`src/rtl/uart_pkg.sv`:
```
// Shared UART definitions: FSM state encoding and oversampling constants,
// common to the transmitter and the receiver.
package uart_pkg;

    typedef logic [1:0] uart_state_t;

    localparam uart_state_t ST_IDLE  = 2'd0;
    localparam uart_state_t ST_START = 2'd1;
    localparam uart_state_t ST_DATA  = 2'd2;
    localparam uart_state_t ST_STOP  = 2'd3;

    // s_tick pulses per bit period (16x oversampling)
    localparam int OVERSAMPLE = 16;
    localparam int DIN_W      = 8;

endpackage

```
`src/rtl/uart_tx_if.sv`:
```
// Transmit-side handshake and line signals between a frame source and uart_tx.
interface uart_tx_if;
    import uart_pkg::*;

    logic             s_tick;
    logic             tx_start;
    logic [DIN_W-1:0] din;
    logic             tx_busy;
    logic             tx_done_tick;
    logic             tx;

    modport master (
        output s_tick, tx_start, din,
        input  tx_busy, tx_done_tick, tx
    );

    modport slave (
        input  s_tick, tx_start, din,
        output tx_busy, tx_done_tick, tx
    );

endinterface

```
`src/rtl/uart_tx.sv`:
```
// UART transmitter: start bit, DBIT data bits LSB first, no parity, stop period
// of SB_TICK oversample ticks; paced by an external 16x s_tick enable.
module uart_tx
    import uart_pkg::*;
#(
    parameter int DBIT    = 8,
    parameter int SB_TICK = 16
) (
    input  logic     clk,
    input  logic     reset,
    uart_tx_if.slave bus
);

    localparam int              NW        = (DBIT > 1) ? $clog2(DBIT) : 1;
    localparam logic [NW-1:0]   N_LAST    = NW'(DBIT - 1);
    localparam logic [4:0]      S_LAST    = 5'(OVERSAMPLE - 1);
    localparam logic [4:0]      STOP_LAST = 5'(SB_TICK - 1);

    uart_state_t      state_reg, state_next;
    logic [4:0]       s_reg, s_next;
    logic [NW-1:0]    n_reg, n_next;
    logic [DIN_W-1:0] b_reg, b_next;
    logic             tx_reg, tx_next;
    logic             done;

    always_ff @(posedge clk) begin
        if (reset) begin
            state_reg <= ST_IDLE;
            s_reg     <= '0;
            n_reg     <= '0;
            b_reg     <= '0;
            tx_reg    <= 1'b1;
        end else begin
            state_reg <= state_next;
            s_reg     <= s_next;
            n_reg     <= n_next;
            b_reg     <= b_next;
            tx_reg    <= tx_next;
        end
    end

    // tx_next follows the current state, so the line lags state entry by one cycle
    always_comb begin
        state_next = state_reg;
        s_next     = s_reg;
        n_next     = n_reg;
        b_next     = b_reg;
        tx_next    = 1'b1;
        done       = 1'b0;
        case (state_reg)
            ST_IDLE: begin
                tx_next = 1'b1;
                if (bus.tx_start) begin
                    state_next = ST_START;
                    s_next     = '0;
                    b_next     = bus.din;
                end
            end
            ST_START: begin
                tx_next = 1'b0;
                if (bus.s_tick) begin
                    if (s_reg == S_LAST) begin
                        state_next = ST_DATA;
                        s_next     = '0;
                        n_next     = '0;
                    end else begin
                        s_next = s_reg + 5'd1;
                    end
                end
            end
            ST_DATA: begin
                tx_next = b_reg[0];
                if (bus.s_tick) begin
                    if (s_reg == S_LAST) begin
                        s_next = '0;
                        b_next = b_reg >> 1;
                        if (n_reg == N_LAST) begin
                            state_next = ST_STOP;
                        end else begin
                            n_next = n_reg + NW'(1);
                        end
                    end else begin
                        s_next = s_reg + 5'd1;
                    end
                end
            end
            ST_STOP: begin
                tx_next = 1'b1;
                if (bus.s_tick) begin
                    if (s_reg == STOP_LAST) begin
                        state_next = ST_IDLE;
                        done       = 1'b1;
                    end else begin
                        s_next = s_reg + 5'd1;
                    end
                end
            end
            default: begin
                state_next = ST_IDLE;
            end
        endcase
    end

    assign bus.tx           = tx_reg;
    assign bus.tx_busy      = (state_reg != ST_IDLE);
    assign bus.tx_done_tick = done;

endmodule

```
`src/flat_wrapper.sv`:
```
// flat-port wrapper written by rule: the top's interface ports become plain ports
module uart_tx_flat import uart_pkg::*;
#(
    parameter int DBIT    = 8,
    parameter int SB_TICK = 16
)
  (clk, reset, bus_s_tick, bus_tx_start, bus_din, bus_tx_busy, bus_tx_done_tick, bus_tx);
  uart_tx_if bus_i ();
  input  logic clk;
  input  logic reset;
  input wire logic [$bits(bus_i.s_tick)-1:0] bus_s_tick;
  input wire logic [$bits(bus_i.tx_start)-1:0] bus_tx_start;
  input wire logic [$bits(bus_i.din)-1:0] bus_din;
  output wire logic [$bits(bus_i.tx_busy)-1:0] bus_tx_busy;
  output wire logic [$bits(bus_i.tx_done_tick)-1:0] bus_tx_done_tick;
  output wire logic [$bits(bus_i.tx)-1:0] bus_tx;
  assign bus_i.s_tick = bus_s_tick;
  assign bus_i.tx_start = bus_tx_start;
  assign bus_i.din = bus_din;
  assign bus_tx_busy = bus_i.tx_busy;
  assign bus_tx_done_tick = bus_i.tx_done_tick;
  assign bus_tx = bus_i.tx;
  uart_tx #(.DBIT(DBIT), .SB_TICK(SB_TICK)) u_core (.clk(clk), .reset(reset), .bus(bus_i));
endmodule
```
`config.mk`:
```
export PLATFORM = asap7
export DESIGN_NAME = uart_tx_flat
export DESIGN_NICKNAME = d
export VERILOG_FILES = /design/src/rtl/uart_pkg.sv /design/src/rtl/uart_tx_if.sv /design/src/rtl/uart_tx.sv /design/src/flat_wrapper.sv
export SDC_FILE = /design/constraint.sdc
export NUM_CORES = 1
export LEC_CHECK = 0
export ABC_CLOCK_PERIOD_IN_PS = 258
export BUFFER_PORTS_ARGS = -buffer_cell BUFx2_ASAP7_75t_R
export CELL_PAD_IN_SITES_DETAIL_PLACEMENT = 1
export CELL_PAD_IN_SITES_GLOBAL_PLACEMENT = 2
export CORE_MARGIN = 2
export CORE_UTILIZATION = 38
export CORNER = BC
export CTS_CLUSTER_DIAMETER = 50
export CTS_CLUSTER_SIZE = 14
export DETAILED_ROUTE_END_ITERATION = 8
export HOLD_SLACK_MARGIN = 12.0
export MAX_ROUTING_LAYER = M5
export PLACE_DENSITY = 0.83
export SLEW_MARGIN = 15
export SYNTH_ARGS = -nofsm -noshare
export SYNTH_HDL_FRONTEND = slang
export SYNTH_SLANG_ARGS = --single-unit
```
`constraint.sdc`:
```
# times in ps, capacitances in fF
create_clock -name clk -period 258 [get_ports clk]
set_clock_uncertainty 15 [all_clocks]
set_input_delay 12.9 -clock clk [delete_from_list [all_inputs] [get_ports clk]]
set_output_delay 12.9 -clock clk [all_outputs]
set_load 0.5 [all_outputs]
```
* Word level (Yosys, flattened, before mapping)
Index checks and enable logic that the tools add are counted.
** Word-level totals
- Bits of input ports :: 12
- Word-level logic and storage cells :: 62
- Output and inout port bits :: 3
- Bits in registers :: 19
** Cells by class
- $add $sub $neg :: 2
- Eq/ne operators :: 16
- Mux-type cells :: 29
- Reduce and logical (&&, ||, !) cells :: 10
** Operators by type and width (number)
- 5-bit two-way mux :: 5
- 8-bit two-way mux :: 3
- 2-bit two-way mux :: 8
- 8-bit one-hot mux with 2 select lines :: 1
- 3-bit two-way mux :: 5
- 5-bit one-hot mux with 3 select lines :: 1
- 2-bit != test, second input constant :: 6
- 2-bit by 1-bit != test with 1-bit output, second input constant :: 5
- 2-bit one-hot mux with 4 select lines :: 1
- 4-bit AND reduction :: 2
- 8-bit AND reduction :: 1
- 3-bit one-hot mux with 2 select lines :: 1
- 6-bit AND reduction :: 1
- 2-bit nonzero test :: 3
- 5-bit by 1-bit adder with 5-bit output, second input constant :: 1
- 5-bit by 4-bit == test with 1-bit output, second input constant :: 1
- 2-bit == test, second input constant :: 2
- 2-bit OR reduction :: 2
- 3-bit by 1-bit adder with 3-bit output, second input constant :: 1
- 3-bit == test, second input constant :: 1
- 1-bit two-way mux :: 3
- 1-bit one-hot mux with 3 select lines :: 1
- 2-bit by 1-bit == test with 1-bit output, second input constant :: 1
- 2-bit zero test :: 1

* Logic depth before layout (Yosys ltp)
Gate-level depths: netlist (run 1).
- Word-level depth :: 5
- Depth in mapped cells :: 5
- Mapped depth without buffers :: 4

* Worst setup path after synthesis (run 1)
Ideal clock, no wire load.
- Kind :: flip-flop to flip-flop
- From :: register u_core.s_reg[0]
- To :: register u_core.b_reg[0]
- Required time :: 227.8 ps
- Clock period less this slack :: 201.6 ps
- Setup slack :: 56.4 ps
- Setup time :: 15.2 ps
- Arrival :: 171.4 ps
- Stages on the path, launching flop included :: 6
- Path buffers :: 1
- Cell sequence :: DFFHQNx1 -> OR3x2 -> OR5x1 -> BUFx6f -> AOI21x1 -> OA211x2
** Between the ends
- Longest elaborated chain between the ends :: 3
** RTL lines
- from (decl) :: RTL line uart_tx.sv:20 : logic [4:0] s_reg, s_next;
- from (signal assigned) :: RTL line uart_tx.sv:35 : s_reg <= s_next;
- 5-bit by 4-bit == test with 1-bit output :: RTL line uart_tx.sv:74 : if (s_reg == S_LAST) begin
- 2-bit by 1-bit != test with 1-bit output (no source line)
- 4-bit AND reduction (no source line)
- to (signal assigned) :: RTL line uart_tx.sv:37 : b_reg <= b_next;
- to (decl) :: RTL line uart_tx.sv:22 : logic [DIN_W-1:0] b_reg, b_next;
No other way between the ends.
A chain may end at the register's enable or synchronous reset.

* Final worst setup path (run 1)
- From :: register u_core.state_reg[1]
- To :: output bus_tx_done_tick
** Between the ends
- Longest elaborated chain between the ends :: 2
** RTL lines
- from (decl) :: RTL line uart_tx.sv:19 : uart_state_t state_reg, state_next;
- from (signal assigned) :: RTL line uart_tx.sv:34 : state_reg <= state_next;
- 2-bit == test :: RTL line uart_tx.sv:50 : case (state_reg)
- 1-bit two-way mux :: RTL line uart_tx.sv:50
- to (decl) :: RTL line flat_wrapper.sv:15 : output wire logic [$bits(bus_i.tx_done_tick)-1:0] bus_tx_done_tick;
No other way between the ends.

==> results of run 1 <==
-- metal layers --
metal	global-route usage, %	share of wire [%]	up-vias
M6	-	0	0
M5	1.612	4.3	0
M1	-	-	557
M7	-	0	-
M4	1.744	9.0	13
M3	7.089	45	64
M2	9.328	42	750
-- through the flow --
step / instance area [um2] / cells / setup WS, ps / utilization [%] / power (mW)
detailed placement: 19.16 / 192 / 34.71 / 44.15 / 0.1650
global route: 20.72 / 211 / 17.65 / 47.75 / 0.2530
finish: 20.72 / 211 / 24.90 / 47.75 / 0.2464
CTS: 20.70 / 211 / 0.3077 / 47.72 / 0.2473
global placement: 19.16 / 192 / 34.06 / 44.15 / 0.1646
floorplan: 17.44 / 135 / 56.42 / - / 0.1586
-- placed cells by master (no fill, tap or decap), types with 2 or more instances in the layout --
master,Yosys,final
BUFx3,0,2
AOI221x1,2,2
BUFx2,2,32
OA21x2,3,3
OR3x1,4,4
AO21x1,5,5
NAND2x1,11,11
OR2x2,4,4
OA211x2,8,8
NOR2x1,2,2
OR5x1,4,4
AO221x1,8,8
NOR3x1,2,2
AND2x2,2,2
INVx1,21,20
OR2x4,5,5
AO33x2,3,3
DFFHQNx1,19,19
AO221x2,2,2
AOI211x1,3,3
AND4x1,4,4
OAI21x1,3,3
AND3x1,5,5
-- repair_timing --
| action | 4_1_cts | 5_1_grt |
|---|---|---|
| hold buffers | 15 | 0 |
| resized for setup | 0 | 1 |
| setup endpoints to repair | 0 | 1 |
| hold endpoints to repair | 13 | 0 |
-- worst max-delay path by stage --
stage / from / to / cells after the start
floorplan: u_core.s_reg[0] / u_core.b_reg[0] / 5
global placement: u_core.s_reg[0] / u_core.b_reg[6] / 4
detailed placement: u_core.s_reg[0] / u_core.b_reg[5] / 4
CTS: u_core.state_reg[1] / bus_tx_done_tick / 4
global route: u_core.state_reg[1] / bus_tx_done_tick / 4
finish: u_core.state_reg[1] / bus_tx_done_tick / 4
-- report_power, final --
part	total [mW]	switching (mW)	internal, mW
sequential	0.121	0.00487	0.116
combinational	0.0443	0.0204	0.0239
clock	0.0808	0.0386	0.0422
-- logic make-up (layout without fill, tap and decap cells) --
group / after synthesis / in the layout / share of synthesized area (%)
compound gates: 40 / 40 / 30.18
xor+xnor: 1 / 1 / 0.9197
buf+inv: 28 / 56 / 10.28
flops: 19 / 19 / 31.77
simple gates: 47 / 47 / 26.84
-- layout make-up --
class	count	area [um2]	area share, %
flip-flops and latches	19	5.540	26.74
inverters	21	0.9331	4.504
well taps	48	1.400	6.756
repair buffers	31	2.289	11.05
multi-input cells	88	10.10	48.77
clock buffers	4	0.4520	2.182
-- worst max-delay path: stages (launching register included) --
cell,delay (ps)
DFFHQNx1,62
INVx2,38
AND5x1,38
AND2x2,17
BUFx2,12
==> out/results.tsv, run 1 <==
stage	metric	value	unit
timing	fin_crit_sh	90.35	%
synth	ys_warn_count	1	
synth	synth_area_per_cell	0.1292	um2
synth	synth.distinct_cells	33	
placed_design	place_hpwl	256.9	um
synth	netlist_top_cells_count	21 x INVx1, 19 x DFFHQNx1, 11 x NAND2x1, 8 x AO221x1, 8 x OA211x2	
detailed_routing	ant_nets	0	
detailed_routing	drt-initial-drc-count	37	
clock_network	cts_buffers	3	
hold_path	whs_path_depth	5	
synth	synth_cells	135	
hold_path	hold_class	input pin to register	
timing	period_minus_slack	233.1	ps
hold_path	hold_end	u_core.s_reg[0]	
synth	syn_area	17.44	um2
global_routing	grt_use_total	5.262	%
timing	max_freq	4.290	GHz
synth	ys.flop_type	DFFHQNx1	
job	max_cap_violations	0	
detailed_routing	avgRoutedWirePerCell	1.744	um
worst_setup_path	crit_path_max_fanout	17	
final_layout	layout-drive-gt1-share	40.49	%
detailed_routing	drc	0	
detailed_routing	wl_m2	153	um
worst_setup_path	reg2reg_depth	4	
synth	yosys.area.top_type	DFFHQNx1	
placed_design	numPortBuffers	14	
worst_setup_path	startpoint_type	register	
floorplan	die_width	10.77	um
placed_design	gp_routability_congestion	0.5475	
clock_network	cts_root_buf	BUFx2	
synth	synth-seq-cells	19	
synth	synth.top_cell.area_share	31.77	%
global_routing	grt_pass1_vias	1324	
global_routing	grt_pass1_wl	609	um
worst_setup_path	worst_ep_arrival_time	205	ps
detailed_routing	avgViaCountPerCell	6.559	
detailed_routing	vias	1384	
final_layout	syn_to_final_growth	18.81	%
worst_setup_path	worstReg2RegEnd	u_core.b_reg[6]	
clock_network	htreeDepth	1	
floorplan	fp.dieArea	116.1	um2
detailed_routing	dr_wl_m3	165	um
timing	setup_violations	0	
clock_network	clk_latency	36	ps
timing	tns	0	ps
clock_network	clock_path_buffers	2	
final_layout	fillCellCount	300	
pwr	p_leak	11.96	nW
worst_setup_path	required	230	ps
run_status	outcome	completed	
detailed_routing	route.m4.wl	33	um
clock_network	cts.sinks	19	
floorplan	die_h	10.77	um
timing	slew_headroom	78.27	%
timing	finalHoldViolCount	0	
global_routing	grt_max_degree	18	
floorplan	floorplan.rows	24	
synth	synthArstFlopShare	0	%
final_layout	nNetsFinal	176	
final_layout	antenna_cells	0	
pwr	p_per_area	11890	mW/mm2
floorplan	start_util	40.19	%
worst_setup_path	crit_type	register to output pin	
worst_setup_path	r2r_setup_slack	33	ps
pwr	ir_drop	2.238	mV
clock_network	cts_tree	done	
timing	rsz0062_at_grt	no	
synth	synthTopCellsByArea	DFFHQNx1 32%, AO221x1 6.7%, NAND2x1 5.5%	
floorplan	fp.coreArea	43.39	um2
detailed_routing	dr.pass1.iters	4	
worst_setup_path	rr_startpoint	u_core.s_reg[0]	
timing	worstMarginPinSlew	69.52	ps
floorplan	ios	15	
hold_path	min-delay-start	bus_s_tick	
synth	syn_nets	147	
clock_network	clk_pin_slew_worst_paths	28	ps
synth	yosysSeqAreaShare	31.77	%
synth	synth_most_common_cell	INVx1	
timing	hold_ws	16.21	ps
global_routing	grt.overflow.total	0	
detailed_routing	wl	368	um
worst_setup_path	end_kind	output pin	
timing	finalMaxSlewViolations	0	
clock_network	cts_setup_buffers	0	
final_layout	largest_register_ffs	8	
Note: power is estimated with default switching activity, not from simulation.
==> run 2, diff against run 1 <==
Settings changed: BUFFER_PORTS_ARGS -buffer_cell BUFx2_ASAP7_75t_R to -buffer_cell BUFx3_ASAP7_75t_R.
==> run 2 against run 1 <==
Register-to-register slack gained 2 ps; first-iteration DRC count grew 8.1%; largest power group unchanged; clock power shrank 2%; worst hold slack lost 0.47 ps; total power is essentially flat.
==> out/results.tsv, run 2 (synthesized netlist as in run 1, its figures left out) <==
stage	metric	value	unit	change
run_status	outcome	completed		unchanged
clock_network	cts_buffers	3		unchanged
placed_design	gp_routability_congestion	0.5542		was 0.5475
worst_setup_path	crit_path_max_fanout	17		unchanged
clock_network	clk_latency	34	ps	was 36 ps
detailed_routing	avgRoutedWirePerCell	1.791	um	was 1.744 um
timing	hold_ws	15.74	ps	was 16.21 ps
final_layout	seq_area	5.540	um2	unchanged
timing	fin_crit_sh	86.67	%	was 90.35%
detailed_routing	dr.pass1.iters	3		was 4
placed_design	numPortBuffers	14		unchanged
pwr	p_leak	12.28	nW	was 11.96 nW
placed_design	place_hpwl	262.4	um	was 256.9 um
job	max_cap_violations	0		unchanged
detailed_routing	wl_m2	150	um	was 153 um
final_layout	fillCellCount	307		was 300
timing	finalMaxSlewViolations	0		unchanged
timing	setup_violations	0		unchanged
final_layout	nNetsFinal	176		unchanged
clock_network	htreeDepth	1		unchanged
clock_network	cts.sinks	19		unchanged
final_layout	final_cell_mix	21 x INVx1, 19 x DFFHQNx1, 18 x BUFx2		was 32 x BUFx2, 20 x INVx1, 19 x DFFHQNx1
timing	period_minus_slack	223.6	ps	was 233.1 ps
clock_network	clock_path_buffers	2		unchanged
final_layout	largest_register_ffs	8		unchanged
timing	slew_headroom	68.23	%	was 78.27%
final_layout	antenna_cells	0		unchanged
final_layout	multiInputGateArea	10.10	um2	unchanged
timing	tns	0	ps	unchanged
pwr	p_per_area	11800	mW/mm2	was 11,890 mW/mm2
timing	worstMarginPinSlew	101.7	ps	was 69.52 ps
clock_network	cts_setup_buffers	0		unchanged
floorplan	fp.coreArea	43.39	um2	unchanged
final_layout	fin_area	20.91	um2	was 20.72 um2
clock_network	cts_tree	done		unchanged
worst_setup_path	crit_type	register to output pin		unchanged
final_layout	fin_util	48.19	%	was 47.75%
detailed_routing	drt-initial-drc-count	40		was 37
global_routing	grt.overflow.total	0		unchanged
floorplan	start_util	40.19	%	unchanged
detailed_routing	avgViaCountPerCell	6.521		was 6.559
worst_setup_path	startpoint_type	register		unchanged
final_layout	layout-drive-gt1-share	39.88	%	was 40.49%
detailed_routing	top_layer_used	M5		unchanged
timing	finalHoldViolCount	0		unchanged
timing	rsz0062_at_grt	no		unchanged
detailed_routing	vias	1376		was 1,384
placed_design	placed_area	19.36	um2	was 19.16 um2
detailed_routing	wl	378	um	was 368 um
pwr	ir_drop	2.349	mV	was 2.238 mV
floorplan	fp.dieArea	116.1	um2	unchanged
clock_network	clk_pin_slew_worst_paths	26	ps	was 28 ps
global_routing	grt_pass1_wl	622	um	was 609 um
global_routing	grt_use_total	5.479	%	was 5.262%
worst_setup_path	required	230	ps	about the same
global_routing	grt_pass1_vias	1353		was 1,324
worst_setup_path	worst_ep_arrival_time	196	ps	was 205 ps
floorplan	die_h	10.77	um	unchanged
global_routing	grt_max_degree	18		unchanged
detailed_routing	ant_nets	0		unchanged
detailed_routing	route.m4.wl	32	um	was 33 um
floorplan	ios	15		unchanged
detailed_routing	dr_wl_m3	178	um	was 165 um
timing	max_freq	4.472	GHz	was 4.290 GHz
final_layout	syn_to_final_growth	19.90	%	was 18.81%
detailed_routing	drc	0		unchanged
floorplan	floorplan.rows	24		unchanged
worst_setup_path	end_kind	output pin		unchanged
final_layout	final_common_cell	INVx1		was BUFx2
clock_network	cts_root_buf	BUFx2		unchanged
hold_path	hold_class	input pin to register		unchanged
floorplan	die_width	10.77	um	unchanged
[run 2: cell types whose count changed in the layout (fill, tap and decap cells not counted)]
cell,delta
INVx2,-1
BUFx2,-14
INVx1,+1
BUFx3,+14
[run 2: where the power goes]
part	internal [mW]	switching, mW	total (mW)
clock	0.0420	0.0372	0.0793
combinational	0.0255	0.0206	0.0461
sequential	0.116	0.00482	0.121
total	0.184	0.0626	0.247
[run 2: path summary, 6_finish.rpt]
path                                           from          endpoint  slack [ps]  depth (start not counted)
worst min register to register      u_core.n_reg[2]   u_core.n_reg[2]          32                          1
worst max-delay path            u_core.state_reg[1]  bus_tx_done_tick          34                          4
worst max register to register      u_core.s_reg[0]   u_core.b_reg[5]          35                          4
worst min-delay path                     bus_s_tick   u_core.n_reg[2]          16                          4
[run 2: stage by stage]
stage	power, mW	std cells	setup slack, ps
after global routing	0.2538	211	26.14
after detailed placement	0.1668	192	37.02
final	0.2466	211	34.39
after global placement	0.1663	192	39.65
after floorplan	0.1586	135	56.42
after CTS	0.2480	211	32.97
[run 2: worst max-delay path, stage by stage (launching register included)]
cell	delay [ps]
DFFHQNx1	42
INVx1	48
AND5x1	42
AND2x2	17
BUFx3	11
[run 2: cell type report]
cell class	instances	area share, %
flip-flops and latches	19	26.50
well taps	48	6.695
multi-input cells	88	48.33
inverters	21	4.393
clock buffers	4	2.162
repair buffers	31	11.92
[run 2: routing by layer]
metal  vias up  GRT usage [%]
M7           -              -
M6           0              -
M5           0          1.795
M4          12          1.495
M3          55          8.338
M2         752          8.801
M1         557              -
[run 2: what timing repair did]
| item | CTS | global route |
|---|---|---|
| gates resized for setup | 0 | 0 |
| hold buffers | 15 | 0 |
| endpoints found under the hold margin | 13 | 0 |
==> run 3, diff against run 2 <==
--- a/config.mk
+++ b/config.mk
@@ -7,3 +7,3 @@
 export LEC_CHECK = 0
-export ABC_CLOCK_PERIOD_IN_PS = 258
+export ABC_CLOCK_PERIOD_IN_PS = 240
 export BUFFER_PORTS_ARGS = -buffer_cell BUFx3_ASAP7_75t_R
@@ -11,3 +11,2 @@
 export CELL_PAD_IN_SITES_GLOBAL_PLACEMENT = 2
-export CORE_MARGIN = 2
 export CORE_UTILIZATION = 38
==> constraint.sdc (replaced) <==
# times in ps, capacitances in fF
create_clock -name clk -period 240 [get_ports clk]
set_clock_uncertainty 15 [all_clocks]
set_input_delay 12 -clock clk [delete_from_list [all_inputs] [get_ports clk]]
set_output_delay 12 -clock clk [all_outputs]
set_load 1 [all_outputs]
==> run 3 against run 2 <==
Via count rose by 2.3%; worst setup slack got worse by 19 ps; wire length fell by 2.9%; non-clock buffer count rose by 1; sequential share of layout area fell by 0.15 points; sequential power rose by 7%; critical path type unchanged.
==> out/results.tsv, run 3 (synthesized netlist as in run 1, its figures left out) <==
stage	metric	value	unit	change
detailed_routing	ant_nets	0		unchanged
timing	tns	0	ps	unchanged
clock_network	clock_path_buffers	2		unchanged
global_routing	grt_max_degree	18		unchanged
clock_network	cts_buffers	3		unchanged
detailed_routing	avgRoutedWirePerCell	1.731	um	was 1.791 um
detailed_routing	wl	367	um	was 378 um
floorplan	start_util	40.19	%	unchanged
final_layout	fin_area	21.02	um2	was 20.91 um2
final_layout	syn_to_final_growth	20.57	%	was 19.90%
worst_setup_path	crit_type	register to output pin		unchanged
worst_setup_path	startpoint_type	register		unchanged
floorplan	floorplan.rows	24		unchanged
detailed_routing	drc	0		unchanged
worst_setup_path	cp_slowest_cell	DFFHQNx1		was INVx1
clock_network	clk_pin_slew_worst_paths	27	ps	was 26 ps
worst_setup_path	reg2reg_depth	4		unchanged
pwr	p_leak	12.45	nW	was 12.28 nW
global_routing	grt_pass1_wl	605	um	was 622 um
worst_setup_path	crit_path_max_incr_delay	64	ps	was 48 ps
worst_setup_path	worst_ep_arrival_time	197	ps	was 196 ps
pwr	pwr-share-seq	48.6	%	was 49.2%
clock_network	cts_tree	done		unchanged
detailed_routing	drt-initial-drc-count	42		was 40
worst_setup_path	r2r_setup_slack	22	ps	was 35 ps
global_routing	grt_use_total	8.024	%	was 5.479%
timing	setup_ws	15.79	ps	was 34.39 ps
timing	max_freq	4.460	GHz	
final_layout	fillCellCount	303		was 307
final_layout	fin_cells	212		was 211
floorplan	die_width	8.774	um	was 10.77 um
final_layout	largest_register_ffs	8		unchanged
final_layout	nNetsFinal	177		was 176
clock_network	cts.sinks	19		unchanged
final_layout	antenna_cells	0		unchanged
global_routing	grt_pass1_vias	1395		was 1,353
floorplan	fp.coreArea	43.39	um2	unchanged
final_layout	final_cell_mix	20 x INVx1, 19 x DFFHQNx1, 18 x BUFx2		was 21 x INVx1, 19 x DFFHQNx1, 18 x BUFx2
pwr	pwr-share-comb	19.2	%	was 18.7%
floorplan	die_h	8.774	um	was 10.77 um
placed_design	gp_routability_congestion	0.5203		was 0.5542
timing	hold_ws	13.86	ps	was 15.74 ps
pwr	ir_drop	1.990	mV	was 2.349 mV
placed_design	place_hpwl	257.3	um	was 262.4 um
job	max_cap_violations	0		unchanged
hold_path	hold_class	input pin to register		unchanged
hold_path	min-delay-start	bus_s_tick		unchanged
hold_path	whs_path_depth	5		was 4
run_status	outcome	completed		unchanged
worst_setup_path	required	213	ps	was 230 ps
global_routing	grt.overflow.total	0		unchanged
worst_setup_path	cp_cell_sequence	INVx3 > AND5x1 > AND2x2 > BUFx3		was INVx1 > AND5x1 > AND2x2 > BUFx3
detailed_routing	dr.pass1.iters	3		unchanged
placed_design	pre_cts_slack	19.55	ps	was 37.02 ps
pwr	pwr-share-clk	32.2	%	was 32.1%
worst_setup_path	worstReg2RegEnd	u_core.b_reg[5]		unchanged
timing	worstMarginPinSlew	73.14	ps	was 101.7 ps
detailed_routing	avgViaCountPerCell	6.637		was 6.521
final_layout	fin_util	48.45	%	was 48.19%
timing	finalHoldViolCount	0		unchanged
clock_network	cts_root_buf	BUFx2		unchanged
timing	slew_headroom	77.14	%	was 68.23%
pwr	power.total	0.2672	mW	was 0.2466 mW
floorplan	fp.dieArea	76.98	um2	was 116.1 um2
worst_setup_path	end_kind	output pin		unchanged
final_layout	layout-drive-gt1-share	40.85	%	was 39.88%
placed_design	numPortBuffers	14		unchanged
placed_design	dp.cells	193		was 192
final_layout	final_common_cell	INVx1		unchanged
timing	fin_crit_sh	93.42	%	
timing	setup_violations	0		unchanged
timing	period_minus_slack	224.2	ps	
hold_path	hold_end	u_core.s_reg[0]		was u_core.n_reg[2]
clock_network	htreeDepth	1		unchanged
timing	finalMaxSlewViolations	0		unchanged
floorplan	ios	15		unchanged
detailed_routing	vias	1407		was 1,376
worst_setup_path	crit_path_max_fanout	17		unchanged
pwr	p_sw_share	25.81	%	was 25.38%
placed_design	placed_area	19.45	um2	was 19.36 um2
clock_network	clk_latency	35	ps	was 34 ps
pwr	switchingPower	0.06897	mW	was 0.06261 mW
pwr	p_int	0.1982	mW	was 0.1840 mW
pwr	p_per_area	12710	mW/mm2	was 11,800 mW/mm2
worst_setup_path	rr_startpoint	u_core.s_reg[1]		was u_core.s_reg[0]
timing	rsz0062_at_grt	no		unchanged
[run 3: cell count changes in the layout (fill, tap and decap cells not counted)]
cell,change
BUFx3,+1
INVx3,+1
INVx1,-1
[run 3: what timing repair did]
item                                    CTS  global route
hold endpoints to repair                 13             0
setup buffers                             0             0
hold buffers                             15             0
endpoints found under the setup margin    1             1
gates resized for setup                   1             1
[run 3: power by group through the flow]
stage	sequential, mW	clock [mW]	combinational, mW
finish	0.130	0.0860	0.0513
global route	0.130	0.0919	0.0531
CTS	0.130	0.0879	0.0510
detailed placement	0.135	0	0.0455
global placement	0.135	0	0.0449
floorplan	0.133	0	0.0373
[run 3: worst max-delay path by stage]
stage / from / to / slack, ps / cells past startpoint
final: u_core.state_reg[1] / bus_tx_done_tick / 16 / 4
after global routing: u_core.state_reg[1] / bus_tx_done_tick / 7 / 4
after CTS: u_core.state_reg[1] / bus_tx_done_tick / 8 / 4
after detailed placement: u_core.state_reg[1] / u_core.b_reg[1] / 20 / 4
after global placement: u_core.s_reg[1] / u_core.b_reg[5] / 21 / 4
after floorplan: u_core.s_reg[0] / u_core.b_reg[0] / 38 / 5
[run 3: routing by layer]
metal  track usage (%)  wire length [um]
M2               13.06               149
M6                   -                 0
M7                   -                 0
M4               1.769                21
M3               12.45               183
M5               2.637                13
[run 3: layout make-up]
type	count	area (um2)	area share (%)
repair buffers	32	2.581	12.27
clock buffers	4	0.4520	2.150
multi-input cells	88	10.10	48.06
inverters	21	0.9477	4.508
well taps	48	1.400	6.657
flip-flops and latches	19	5.540	26.35
[run 3: worst max-delay path, delay by kind of cell (launching register included)]
kind	cells	cell delay [ps]
flip-flops	1	64
AND/OR/NAND/NOR	2	54
buffers and inverters	2	44
